===== config.mk =====
export PLATFORM = asap7
export DESIGN_NAME = t_frame_scheduler
export DESIGN_NICKNAME = d
export VERILOG_FILES = /design/src/rtl/t_frame_scheduler.sv
export SDC_FILE = /design/constraint.sdc
export NUM_CORES = 1
export LEC_CHECK = 0
export BUFFER_PORTS_ARGS = -buffer_cell BUFx2_ASAP7_75t_R
export CAP_MARGIN = 30
export CORE_ASPECT_RATIO = 0.7
export CORE_MARGIN = 1
export CORE_UTILIZATION = 45
export CORNER = TC
export DETAILED_ROUTE_END_ITERATION = 16
export PLACE_DENSITY = 0.84
export SYNTH_ARGS = -nofsm -noshare
export SYNTH_HDL_FRONTEND = slang
export SYNTH_SLANG_ARGS = --single-unit

===== constraint.sdc =====
# times in ps, capacitances in fF
create_clock -name i_clk -period 370 [get_ports i_clk]
set_input_delay 55.5 -clock i_clk [delete_from_list [all_inputs] [get_ports i_clk]]
set_output_delay 55.5 -clock i_clk [all_outputs]
set_load 2 [all_outputs]

===== src/rtl/t_frame_scheduler.sv =====
// Purpose: round-robin transmit frame scheduler, 4 requesters -> one serial 16-bit {HEADER, payload} channel.
// Latency: grant is combinational in the boundary cycle T; frame bit 15 on data_out at T+1, bit 0 at T+16.
// Backpressure: none on the wire side; requesters hold req/payload until granted, en only acts at frame boundaries.
module t_frame_scheduler #(
    parameter logic [3:0]  HEADER       = 4'd6,
    parameter logic [11:0] IDLE_PAYLOAD = 12'h000
) (
    input  logic        i_clk,
    input  logic        i_rst,
    input  logic        i_en,
    input  logic [3:0]  i_req,
    input  logic [47:0] i_payload,
    output logic [3:0]  o_grant,
    output logic        o_data_out,
    output logic        o_frame_start,
    output logic [1:0]  o_cur_id,
    output logic        o_cur_valid
);

    logic [15:0] r_shift;
    logic [3:0]  r_cnt;
    logic [1:0]  r_ptr;
    logic        r_run;
    logic        r_frame_start;
    logic [1:0]  r_cur_id;
    logic        r_cur_valid;

    logic        w_boundary;
    logic        w_win_vld;
    logic [1:0]  w_win_idx;
    logic        w_grant_fire;
    logic [11:0] w_payload_sel;

    assign w_boundary = (r_cnt == 4'd15);

    // Round-robin search: ptr+1 has highest priority, ptr itself lowest.
    // Scanning from the lowest-priority offset upward lets the best match overwrite.
    always_comb begin
        w_win_vld = 1'b0;
        w_win_idx = r_ptr;
        for (int o = 4; o >= 1; o--) begin
            if (i_req[r_ptr + 2'(o)]) begin
                w_win_vld = 1'b1;
                w_win_idx = r_ptr + 2'(o);
            end
        end
    end

    // Grant is only visible in a running boundary cycle and never while reset is held.
    assign w_grant_fire  = w_boundary && i_en && w_win_vld && !i_rst;
    assign w_payload_sel = i_payload[w_win_idx * 12 +: 12];
    assign o_grant       = w_grant_fire ? (4'b0001 << w_win_idx) : 4'b0000;

    // Bit counter: free-running, the value 15 marks the frame boundary.
    always_ff @(posedge i_clk or posedge i_rst) begin
        if (i_rst) begin
            r_cnt <= 4'd15;
        end else begin
            r_cnt <= r_cnt + 4'd1;
        end
    end

    // Shift register: load a new frame at the boundary, otherwise shift out MSB first.
    always_ff @(posedge i_clk or posedge i_rst) begin
        if (i_rst) begin
            r_shift <= 16'h0000;
        end else if (w_boundary) begin
            if (!i_en) begin
                r_shift <= 16'h0000;
            end else if (w_win_vld) begin
                r_shift <= {HEADER, w_payload_sel};
            end else begin
                r_shift <= {HEADER, IDLE_PAYLOAD};
            end
        end else begin
            r_shift <= {r_shift[14:0], 1'b0};
        end
    end

    // Frame ownership, run flag and frame_start, all updated on the boundary.
    always_ff @(posedge i_clk or posedge i_rst) begin
        if (i_rst) begin
            r_ptr         <= 2'd3;
            r_run         <= 1'b0;
            r_frame_start <= 1'b0;
            r_cur_id      <= 2'd0;
            r_cur_valid   <= 1'b0;
        end else if (w_boundary) begin
            r_run         <= i_en;
            r_frame_start <= i_en;
            if (i_en && w_win_vld) begin
                r_ptr       <= w_win_idx;
                r_cur_id    <= w_win_idx;
                r_cur_valid <= 1'b1;
            end else begin
                r_cur_valid <= 1'b0;
            end
        end else begin
            r_frame_start <= 1'b0;
        end
    end

    assign o_data_out    = r_shift[15];
    assign o_frame_start = r_frame_start;
    assign o_cur_id      = r_cur_id;
    assign o_cur_valid   = r_cur_valid;

endmodule


==> results of run 1 <==
[cell usage in the layout, fill, tap and decap left out, types with 2 or more instances in the layout]
cell / count
AND3x1: 30
XOR2x2: 2
OAI21x1: 7
DFFASRHQNx1: 26
BUFx3: 11
NAND2x1: 3
AO21x1: 25
TIEHIx1: 26
AO221x1: 2
INVx1: 12
AOI21x1: 2
AND2x4: 2
AO221x2: 10
NOR2x1: 13
BUFx2: 66
AND2x2: 5
[layout make-up]
class	count	area [sq um]	share of cell area, %
well taps	44	1.28	4.25
clock buffers	3	0.219	0.724
repair buffers	74	5.55	18.4
inverters	12	0.525	1.74
tie cells	26	1.14	3.76
multi-input cells	111	11.6	38.3
flip-flops and latches	26	9.86	32.6
clock inverters	1	0.0729	0.241
[layer usage]
layer / vias up / track usage, % / routed length, microns
M1: 730 / - / -
M2: 1003 / 17.9 / 190
M3: 147 / 12.6 / 227
M4: 30 / 3.64 / 74
M5: 0 / 3.54 / 33
M6: 0 / 0 / 0
M7: - / 0 / 0
[worst max-delay path: stages (launching register included)]
cell	delay, ps
DFFASRHQNx1	89
AND2x2	34
AO21x1	26
AOI221x1	26
AND3x1	32
AND3x1	26
BUFx2	22
[cell families (layout without fill, tap and decap cells)]
group | after synthesis | in the layout | synth area share [%]
simple gates | 58 | 58 | 22.8
other cells | 1 | 26 | 0.187
flops | 26 | 26 | 42.2
buf+inv | 26 | 90 | 8.05
compound gates | 51 | 51 | 25.3
xor+xnor | 2 | 2 | 1.37
[final timing paths]
kind                       slack (ps)  cells past startpoint           to      from
min reg2reg                        49                      0     r_cnt[0]  r_cnt[0]
min                                12                      2     r_ptr[0]     i_rst
max reg2reg                        66                      6  r_shift[11]  r_ptr[1]
min in group i_clk                 28                      3  r_shift[13]      i_en
max in group asynchronous         263                      3     r_cnt[0]     i_rst
max                                 8                      6   o_grant[0]  r_ptr[1]
[cells in the mapped netlist]
cell and instances:
AND2x2 5, AND2x4 2, AND3x1 30, AO211x2 1, AO21x1 25, AO221x1 2, AO221x2 10, AO22x1 1
AOI21x1 2, AOI221x1 1, BUFx2 5, BUFx3 5, BUFx4f 1, BUFx6f 3, DFFASRHQNx1 26, INVx1 12
NAND2x1 3, NAND2x2 1, NOR2x1 13, NOR2x2 1, OA211x2 1, OA21x2 1, OAI21x1 7, OR3x1 1
OR3x2 1, OR4x1 1, TIEHIx1 1, XOR2x2 2
[power breakdown]
part / switching, uW / internal [uW]
Combinational: 35.2 / 41.1
Sequential: 5.68 / 69.9
Clock: 25.9 / 9.64
[through the flow]
step                      TNS [ps]  std cells  total power [uW]  util (%)  hold WS [ps]
after floorplan                  0        189               136         -          51.4
after global placement           0        288               150      58.2          53.3
after detailed placement         0        288               151      58.2          53.9
after CTS                        0        292               184      58.8          9.88
after global routing        -0.757        297               194      59.6          9.54
final                            0        297               187      59.6          11.8
[flip-flops by register name (all words and copies together), names as in the netlist]
| name | flops |
|---|---|
| r_ptr | 2 |
| o_frame_start | 1 |
| r_cnt | 4 |
| o_cur_valid | 1 |
| o_cur_id | 2 |
| r_shift | 16 |
[timing repair]
action,in CTS,in global routing
setup buffers,0,5
hold buffers,0,0
setup endpoints to repair,0,4
==> reports/metrics.yaml, run 1 <==
timing.max_cap.violations: 0
post_drt_wl_per_cell_microns: 1.77
dr_total_vias: 1910
numClockSinks: 26
final.min_clock_period_ps: 362
final_critical_path_setup_slack_ps: 8.24
dr.first_iter.drc_count: 78
clk_pin_slew_ps: 45
post_synth_instance_area_sq_um: 23.4
synthTopCellsByArea: "DFFASRHQNx1, AND3x1, AO21x1"
post-synth-top-area-fraction_pct: 42.2
synthesis.area_per_instance_sq_um: 0.142
cts-root-to-sink-buffers: 2
vias_per_cell: 6.43
fp-row-count: 22
synth_seq_area_share_pct: 42.2
hold_class: "primary input to async pin"
fillCellCount: 276
timing_hold_violations_final: 0
vdd_drop_max_v: 0.00224
postSynthCellCount: 164
floorplan.die.height_microns: 8.03
run_status: "complete, no violations"
synth_seq_cells: 26
start_util_pct: 46.1
postRouteWirelength_microns: 525
design.portCount: 64
yosysTopAreaCell: "DFFASRHQNx1"
dp_hpwl_microns: 410
rsz0062_at_grt: "yes"
core_box_area_sq_um: 50.7
power.density_nw_per_um2: 6200
die_x_microns: 10.6
worst_pin_slew_ps: 75.4
worst-setup-path-type: "register to primary output"
start_kind: "register"
worst_ep_arrival_time_ps: 306
htreeDepth: 1
post_cts_resize_count: 0
maxClockFrequency_ghz: 2.76
clock_root_buffer: "BUFx2"
drtAntennaViolNets: 0
netlist-cell-type-count: 28
finalWeightedCongestion: 0.516
drc: 0
maxSlewHeadroom_pct: 76.4
final_max_slew_viol_count: 0
numPortBuffers: 63
critical_path_required_ps: 315
timing.clock.skew_ps: 4.71
syn_to_final_growth_pct: 29.4
critical_path_end_type: "primary output"
clock_tree_from_tritoncts: "built"
place_worst_setup_slack_ps: 70.1
nets: 309
leakagePower_uw: 0.0209
tritoncts.num_buffers: 3
detail_route.first_pass.iterations: 4
ys_warn_count: 1
wire_length_of_the_first_global_routing_pass_microns: 823
gr-total-overflow: 0
grt_usage_pct: 7.57
antenna_cells_inserted: 0
clk_latency_worst_skew_pair_ps: 51
final_area_sq_um: 30.2
drive_gt1_share_pct: 40.7
timing.critical_path.fanout_max: 7
grt_start_max_net_pins: 27
die_area_sq_um: 85.2
finalSetupViolations: 0
period_share_pct: 97.8
post_dp_cell_area_sq_um: 29.5
vias_in_the_first_global_route: 1775
Power figures use the tool's default switching activity.
==> run 2, diff against run 1 <==
ABC_AREA = 1   (was default)
PLACE_DENSITY = 0.82   (was 0.84)
==> reports/metrics.yaml, run 2 <==
place_worst_setup_slack_ps: 14.1  # was 70.1 ps
worst_ep_arrival_time_ps: 336  # was 306 ps
dr_total_vias: 2391  # was 1910
final_max_slew_viol_count: 0  # unchanged
wire_length_of_the_first_global_routing_pass_mm: 1.11  # was 823 microns
period_share_pct: 106  # was 97.8%
timing.max_cap.violations: 0  # unchanged
power.share.combinational_pct: 76.2  # was 40.7%
core_box_area_sq_um: 66.0  # was 50.7 sq um
layout_commonest_cell: "BUFx2"  # unchanged
numPortBuffers: 63  # unchanged
postRouteWirelength_microns: 647  # was 525 microns
yosysTopAreaCell: "DFFASRHQNx1"  # unchanged
maxSlewHeadroom_pct: 69.3  # was 76.4%
timing_hold_violations_final: 0  # unchanged
final.min_clock_period_ps: 391  # was 362 ps
detail_route.first_pass.iterations: 2  # was 4
fin_util_pct: 58.5  # was 59.6%
cts-root-to-sink-buffers: 2  # unchanged
htreeDepth: 1  # unchanged
power.sequential.fraction_pct: 17.0  # was 40.3%
vdd_drop_max_v: 0.00538  # was 0.00224 V
synth-main-ff-cell: "DFFASRHQNx1"  # unchanged
hold_class: "primary input to async pin"  # unchanged
p_int_uw: 243  # was 121 uW
floorplan.die.height_microns: 8.87  # was 8.03 microns
start_util_pct: 46.0  # was 46.1%
final_critical_path_setup_slack_ps: -21.3  # was 8.24 ps
clk_latency_worst_skew_pair_ps: 52  # was 51 ps
dp_hpwl_microns: 520  # was 410 microns
worst_pin_slew_ps: 98.3  # was 75.4 ps
multi_input_comb_area_sq_um: 18.0  # was 11.6 sq um
fillCellCount: 355  # was 276
start_kind: "register"  # unchanged
dr.first_iter.drc_count: 41  # was 78
gr-total-overflow: 0  # unchanged
clock_tree_from_tritoncts: "built"  # unchanged
synth_seq_cells: 26  # unchanged
switching_power_uw: 279  # was 66.8 uW
failed_checks: "setup timing"
top_regs: "r_shift x16, r_cnt x4"  # unchanged
grt_usage_pct: 8.09  # was 7.57%
rsz0062_at_grt: "yes"  # unchanged
critical_path_required_ps: 315  # about the same
synth_seq_area_share_pct: 32.5  # was 42.2%
die_x_microns: 11.8  # was 10.6 microns
post_drt_wl_per_cell_microns: 1.70  # was 1.77 microns
netlist-cell-type-count: 22  # was 28
design.portCount: 64  # unchanged
maxClockFrequency_ghz: 2.56  # was 2.76 GHz
drc: 0  # unchanged
largest_register_ff_count: 16  # unchanged
numClockSinks: 26  # unchanged
finalWeightedCongestion: 0.543  # was 0.516
tritoncts.num_buffers: 3  # unchanged
synthTopCellsByArea: "DFFASRHQNx1, OAI21x1, AOI21x1"  # was DFFASRHQNx1, AND3x1, AO21x1
timing.clock.skew_ps: 5.91  # was 4.71 ps
power.density_nw_per_um2: 13500  # was 6200 nW/um^2
drtAntennaViolNets: 0  # unchanged
synthesis.area_per_instance_sq_um: 0.133  # was 0.142 sq um
critical_path_end_type: "primary output"  # unchanged
finalSetupViolations: 4  # was 0
drive_gt1_share_pct: 36.4  # was 40.7%
nets: 386  # was 309
async_flop_share_pct: 100  # unchanged
run_status: "finished, violations left"  # was complete, no violations
p_total_uw: 522  # was 187 uW
vias_per_cell: 6.29  # was 6.43
antenna_cells_inserted: 0  # unchanged
cts-hold-fix-buffers: 0  # unchanged
grt_start_max_net_pins: 26  # was 27
die_area_sq_um: 105  # was 85.2 sq um
ys_warn_count: 1  # unchanged
worst_r2r_path_depth: 11  # was 6
post-synth-top-area-fraction_pct: 32.5  # was 42.2%
synth.top_cells.by_count: "OAI21x1, AOI21x1, DFFASRHQNx1, NOR2x1, INVx1"  # was AND3x1, DFFASRHQNx1, AO21x1, NOR2x1, INVx1
timing.critical_path.fanout_max: 8  # was 7
clk_pin_slew_ps: 47  # was 45 ps
hold_slack_ps: 10.5  # was 11.8 ps
pwr-share-clk_pct: 6.8  # was 19.0%
syn_to_final_growth_pct: 27.0  # was 29.4%
fp-row-count: 25  # was 22
top_register: "r_shift"  # unchanged
ff_latch_area_sq_um: 9.86  # unchanged
vias_in_the_first_global_route: 2421  # was 1775
post_synth_instance_area_sq_um: 30.4  # was 23.4 sq um
p_sw_share_pct: 53.5  # was 35.7%
most_frequent_cell_after_synthesis: "OAI21x1"  # was AND3x1
setup_total_negative_slack_ps: -77.1  # was 0 ps
commonest_cells_after_routing_fill_and_taps_aside: "BUFx2, OAI21x1, AOI21x1"  # was BUFx2, AND3x1, DFFASRHQNx1, TIEHIx1, AO21x1
clock_root_buffer: "BUFx2"  # unchanged
postSynthCellCount: 229  # was 164
leakagePower_uw: 0.0279  # was 0.0209 uW
worst-setup-path-type: "register to primary output"  # unchanged
-- run 2: cell types whose count changed in the layout (fill, tap and decap cells not counted), sizes merged, moves of 11 or more --
| cell | delta |
|---|---|
| AOI21 | +28 |
| AO21 | -14 |
| OR2 | +11 |
| BUF | +11 |
| OAI21 | +54 |
| AND3 | -30 |
| AO221 | -12 |
-- run 2: layer usage --
metal / GRT usage, % / vias to the layer above / routed length, microns
M3: 14.5 / 149 / 286
M5: 1.67 / 0 / 24
M7: 0 / - / 0
M2: 20.1 / 1266 / 256
M6: 0 / 0 / 0
M1: - / 941 / -
M4: 3.33 / 35 / 80
-- run 2: what timing repair did --
action	4_1_cts	5_1_grt
pin swaps	8	2
setup endpoints to repair	4	6
resized for setup	6	0
endpoints found under the hold margin	0	0
setup buffers	7	4
-- run 2: worst max-delay path: stages (launching register included) --
cell and delay [ps]:
DFFASRHQNx1 69, BUFx6f 28, XOR2x2 37, INVx2 16, NOR2x1 17, INVx1 15
OAI21x1 28, INVx4 16, AND4x1 33, BUFx3 21
-- run 2: path summary, 6_finish.rpt --
check,from,slack [ps],end
worst max-delay path,r_ptr[0],-21,o_grant[1]
worst min-delay path,i_rst,10,r_ptr[0]
worst max register to register,r_ptr[0],6,r_shift[11]
worst min register to register,r_shift[11],52,r_shift[12]
max in group asynchronous,i_rst,262,r_cnt[2]
min in group i_clk,i_en,20,o_frame_start
-- run 2: logic make-up (layout without fill, tap and decap cells) --
kind of cell / after synthesis / after routing / synth area share (%)
other cells: 1 / 26 / 0.144
buf+inv: 35 / 111 / 8.26
xor+xnor: 4 / 4 / 2.11
compound gates: 104 / 104 / 39.0
flops: 26 / 26 / 32.5
simple gates: 59 / 59 / 18.0
-- run 2: cell type report --
type                    count  area share [%]
multi-input cells         167            46.7
tie cells                  26            2.95
well taps                  50            3.78
repair buffers             85            17.5
inverters                  22            2.80
clock buffers               3           0.567
clock inverters             1           0.189
flip-flops and latches     26            25.5
-- run 2: through the flow --
step,instances,instance area (sq um)
global placement,365,37.1
CTS,376,38.2
detailed placement,365,37.1
finish,380,38.6
floorplan,254,31.5
global route,380,38.6
-- run 2: power groups by stage --
stage                     logic [uW]  registers (uW)  clock network [uW]
final                            398            88.7                35.5
after global routing             416            89.5                38.1
after CTS                        383            88.8                36.1
after detailed placement         366            91.3                   0
after global placement           361            90.9                   0
after floorplan                  334            92.1                   0
==> run 3, diff against run 2 <==
CTS_BUF_LIST = BUFx8_ASAP7_75t_R   (was default)
SETUP_SLACK_MARGIN = 50.0   (was default)
==> reports/metrics.yaml, run 3 (synthesis gave the netlist of run 2 again) <==
start_util_pct: 46.0  # unchanged
critical-path-slowest-cell: "DFFASRHQNx1"  # unchanged
worst-setup-path-type: "register to primary output"  # unchanged
cts-hold-fix-buffers: 0  # unchanged
timing.critical_path.to: "o_grant[2]"  # was o_grant[1]
gr-total-overflow: 0  # unchanged
leakagePower_uw: 0.0331  # was 0.0279 uW
hold_class: "primary input to async pin"  # unchanged
final.min_clock_period_ps: 387  # was 391 ps
clock_tree_from_tritoncts: "built"  # unchanged
critical_path_required_ps: 315  # about the same
layout_commonest_cell: "OAI21x1"  # was BUFx2
route.layer.m2.wl_microns: 242  # was 256 microns
finalSetupViolations: 4  # unchanged
commonest_cells_after_routing_fill_and_taps_aside: "OAI21x1, BUFx2, AOI21x1"  # was BUFx2, OAI21x1, AOI21x1
fp-row-count: 25  # unchanged
m3_length_microns: 344  # was 286 microns
largest_register_ff_count: 16  # unchanged
timing.critical_path.fanout_max: 8  # unchanged
setup_total_negative_slack_ps: -60.0  # was -77.1 ps
postRouteWirelength_microns: 702  # was 647 microns
crit_path_cells: "BUFx6f > NAND2x1 > INVx1 > OAI21x1 > NAND2x1 > OAI21x1 > AOI21x1 > NOR2x1 > AND4x1 > BUFx3"  # was BUFx6f > XOR2x2 > INVx2 > NOR2x1 > INVx1 > OAI21x1 > INVx4 > AND4x1 > BUFx3
final_max_slew_viol_count: 0  # unchanged
run_status: "finished, violations left"  # unchanged
regToRegEndpoint: "r_shift[6]"  # was r_shift[11]
timing.clock.skew_ps: 1.86  # was 5.91 ps
design.portCount: 64  # unchanged
period_share_pct: 105  # was 106%
timing_hold_violations_final: 0  # unchanged
critical_path_end_type: "primary output"  # unchanged
post_drt_wl_per_cell_microns: 1.79  # was 1.70 microns
fillCellCount: 360  # was 355
vdd_drop_max_v: 0.00440  # was 0.00538 V
tritoncts.num_buffers: 3  # unchanged
vias_in_the_first_global_route: 2381  # was 2421
worst_pin_slew_ps: 78.9  # was 98.3 ps
top_regs: "r_shift x16, r_cnt x4"  # unchanged
cp_top_family: "simple AND/OR/NAND/NOR gates"  # was buffers and inverters
clock_root_buffer: "BUFx8"  # was BUFx2
worst_ep_arrival_time_ps: 332  # was 336 ps
drive_gt1_share_pct: 39.5  # was 36.4%
crit_path_start: "r_ptr[0]"  # unchanged
power.density_nw_per_um2: 15400  # was 13500 nW/um^2
timing.critical_path.depth: 10  # was 9
maxSlewHeadroom_pct: 75.3  # was 69.3%
maxClockFrequency_ghz: 2.58  # was 2.56 GHz
dr.first_iter.drc_count: 33  # was 41
failed_checks: "setup timing"  # unchanged
syn_to_final_growth_pct: 36.9  # was 27.0%
timing.max_cap.violations: 0  # unchanged
die_x_microns: 11.8  # unchanged
cts-root-to-sink-buffers: 2  # unchanged
dr_total_vias: 2461  # was 2391
dp_hpwl_microns: 525  # was 520 microns
rsz0062_at_grt: "yes"  # unchanged
vias_per_cell: 6.28  # was 6.29
crit_buf_inv: 3  # was 5
die_area_sq_um: 105  # unchanged
core_box_area_sq_um: 66.0  # unchanged
numClockSinks: 26  # unchanged
floorplan.die.height_microns: 8.87  # unchanged
grt_start_max_net_pins: 26  # unchanged
top_register: "r_shift"  # unchanged
detail_route.first_pass.iterations: 3  # was 2
wire_length_of_the_first_global_routing_pass_mm: 1.12  # was 1.11 mm
final_critical_path_setup_slack_ps: -17.4  # was -21.3 ps
clk_latency_worst_skew_pair_ps: 46  # was 52 ps
worst_r2r_path_depth: 12  # was 11
slowest_delay_ps: 73  # was 69 ps
fin_util_pct: 63.0  # was 58.5%
drc: 0  # unchanged
finalWeightedCongestion: 0.529  # was 0.543
detailroute.wirelength.m4_microns: 92  # was 80 microns
htreeDepth: 1  # unchanged
clk_pin_slew_ps: 18  # was 47 ps
r2r_start: "r_ptr[0]"  # unchanged
start_kind: "register"  # unchanged
antenna_cells_inserted: 0  # unchanged
drtAntennaViolNets: 0  # unchanged
numPortBuffers: 63  # unchanged
grt_usage_pct: 8.33  # was 8.09%
r2r_setup_slack_ps: 14  # was 6 ps
nets: 398  # was 386
[run 3: cell types whose count changed in the layout (fill, tap and decap cells not counted), moves of 2 or more]
cell | before | now
NAND2x1 | 9 | 7
BUFx2 | 63 | 59
BUFx6f | 3 | 11
BUFx12f | 0 | 6
BUFx8 | 0 | 3
NAND2x2 | 4 | 6
[run 3: worst min-delay path by stage]
stage                   from       end  slack, ps
detailed placement  r_cnt[0]  r_cnt[0]         53
CTS                    i_rst  r_ptr[0]         18
floorplan           r_cnt[0]  r_cnt[0]         51
finish                 i_rst  r_ptr[0]         18
global placement    r_cnt[0]  r_cnt[0]         52
global route           i_rst  r_ptr[0]         18
[run 3: stage by stage]
stage / worst slack, ps / cell area, sq um / hold WS (ps) / total power (uW) / instances
2_1_floorplan: 23.6 / 32.0 / 50.9 / 443 / 254
3_3_place_gp: 27.3 / 37.4 / 52.1 / 465 / 367
3_5_place_dp: 22.7 / 37.4 / 52.6 / 467 / 367
4_1_cts: -14.9 / 40.2 / 17.7 / 594 / 384
5_1_grt: -25.5 / 41.6 / 18.1 / 662 / 392
6_report: -17.4 / 41.6 / 17.9 / 640 / 392
[run 3: timing repair]
item                       in CTS  in global routing
gates resized for setup        25                 14
setup buffers                  10                  5
pin swaps                      16                 19
gates cloned                    3                  3
setup endpoints to repair      16                 18
[run 3: area by class of cell]
type	instances	area, sq um	area share (%)
Clock buffer	3	0.525	1.26
Clock inverter	1	0.0729	0.175
Inverter	22	1.05	2.53
Multi-Input combinational cell	167	18.2	43.7
Sequential cell	26	9.86	23.7
Tap cell	50	1.46	3.51
Tie cell	26	1.14	2.74
Timing Repair Buffer	97	9.32	22.4
[run 3: where the power goes]
group / switching (uW) / internal, uW
Sequential: 6.74 / 84.1
Clock: 25.8 / 28.9
Combinational: 269 / 225
Total: 302 / 338
[run 3: worst register-to-register path, stage by stage, from the launching register on]
cell	delay [ps]
DFFASRHQNx1	73
BUFx6f	33
NAND2x2	15
OAI21x1	21
BUFx6f	23
AO21x2	30
AOI21x1	18
BUFx3	21
BUFx6f	27
OAI21x1	27
AOI21x1	15
NOR2x1	17
OAI21x1	15
[run 3: per-layer routing]
layer	share of wire [%]	up-vias	global-route usage, %
M2	34	1276	20.1
M5	3.1	2	1.39
M4	13	36	2.75
M3	49	182	16.2
M7	0	-	0
M6	0	0	0
M1	-	965	-
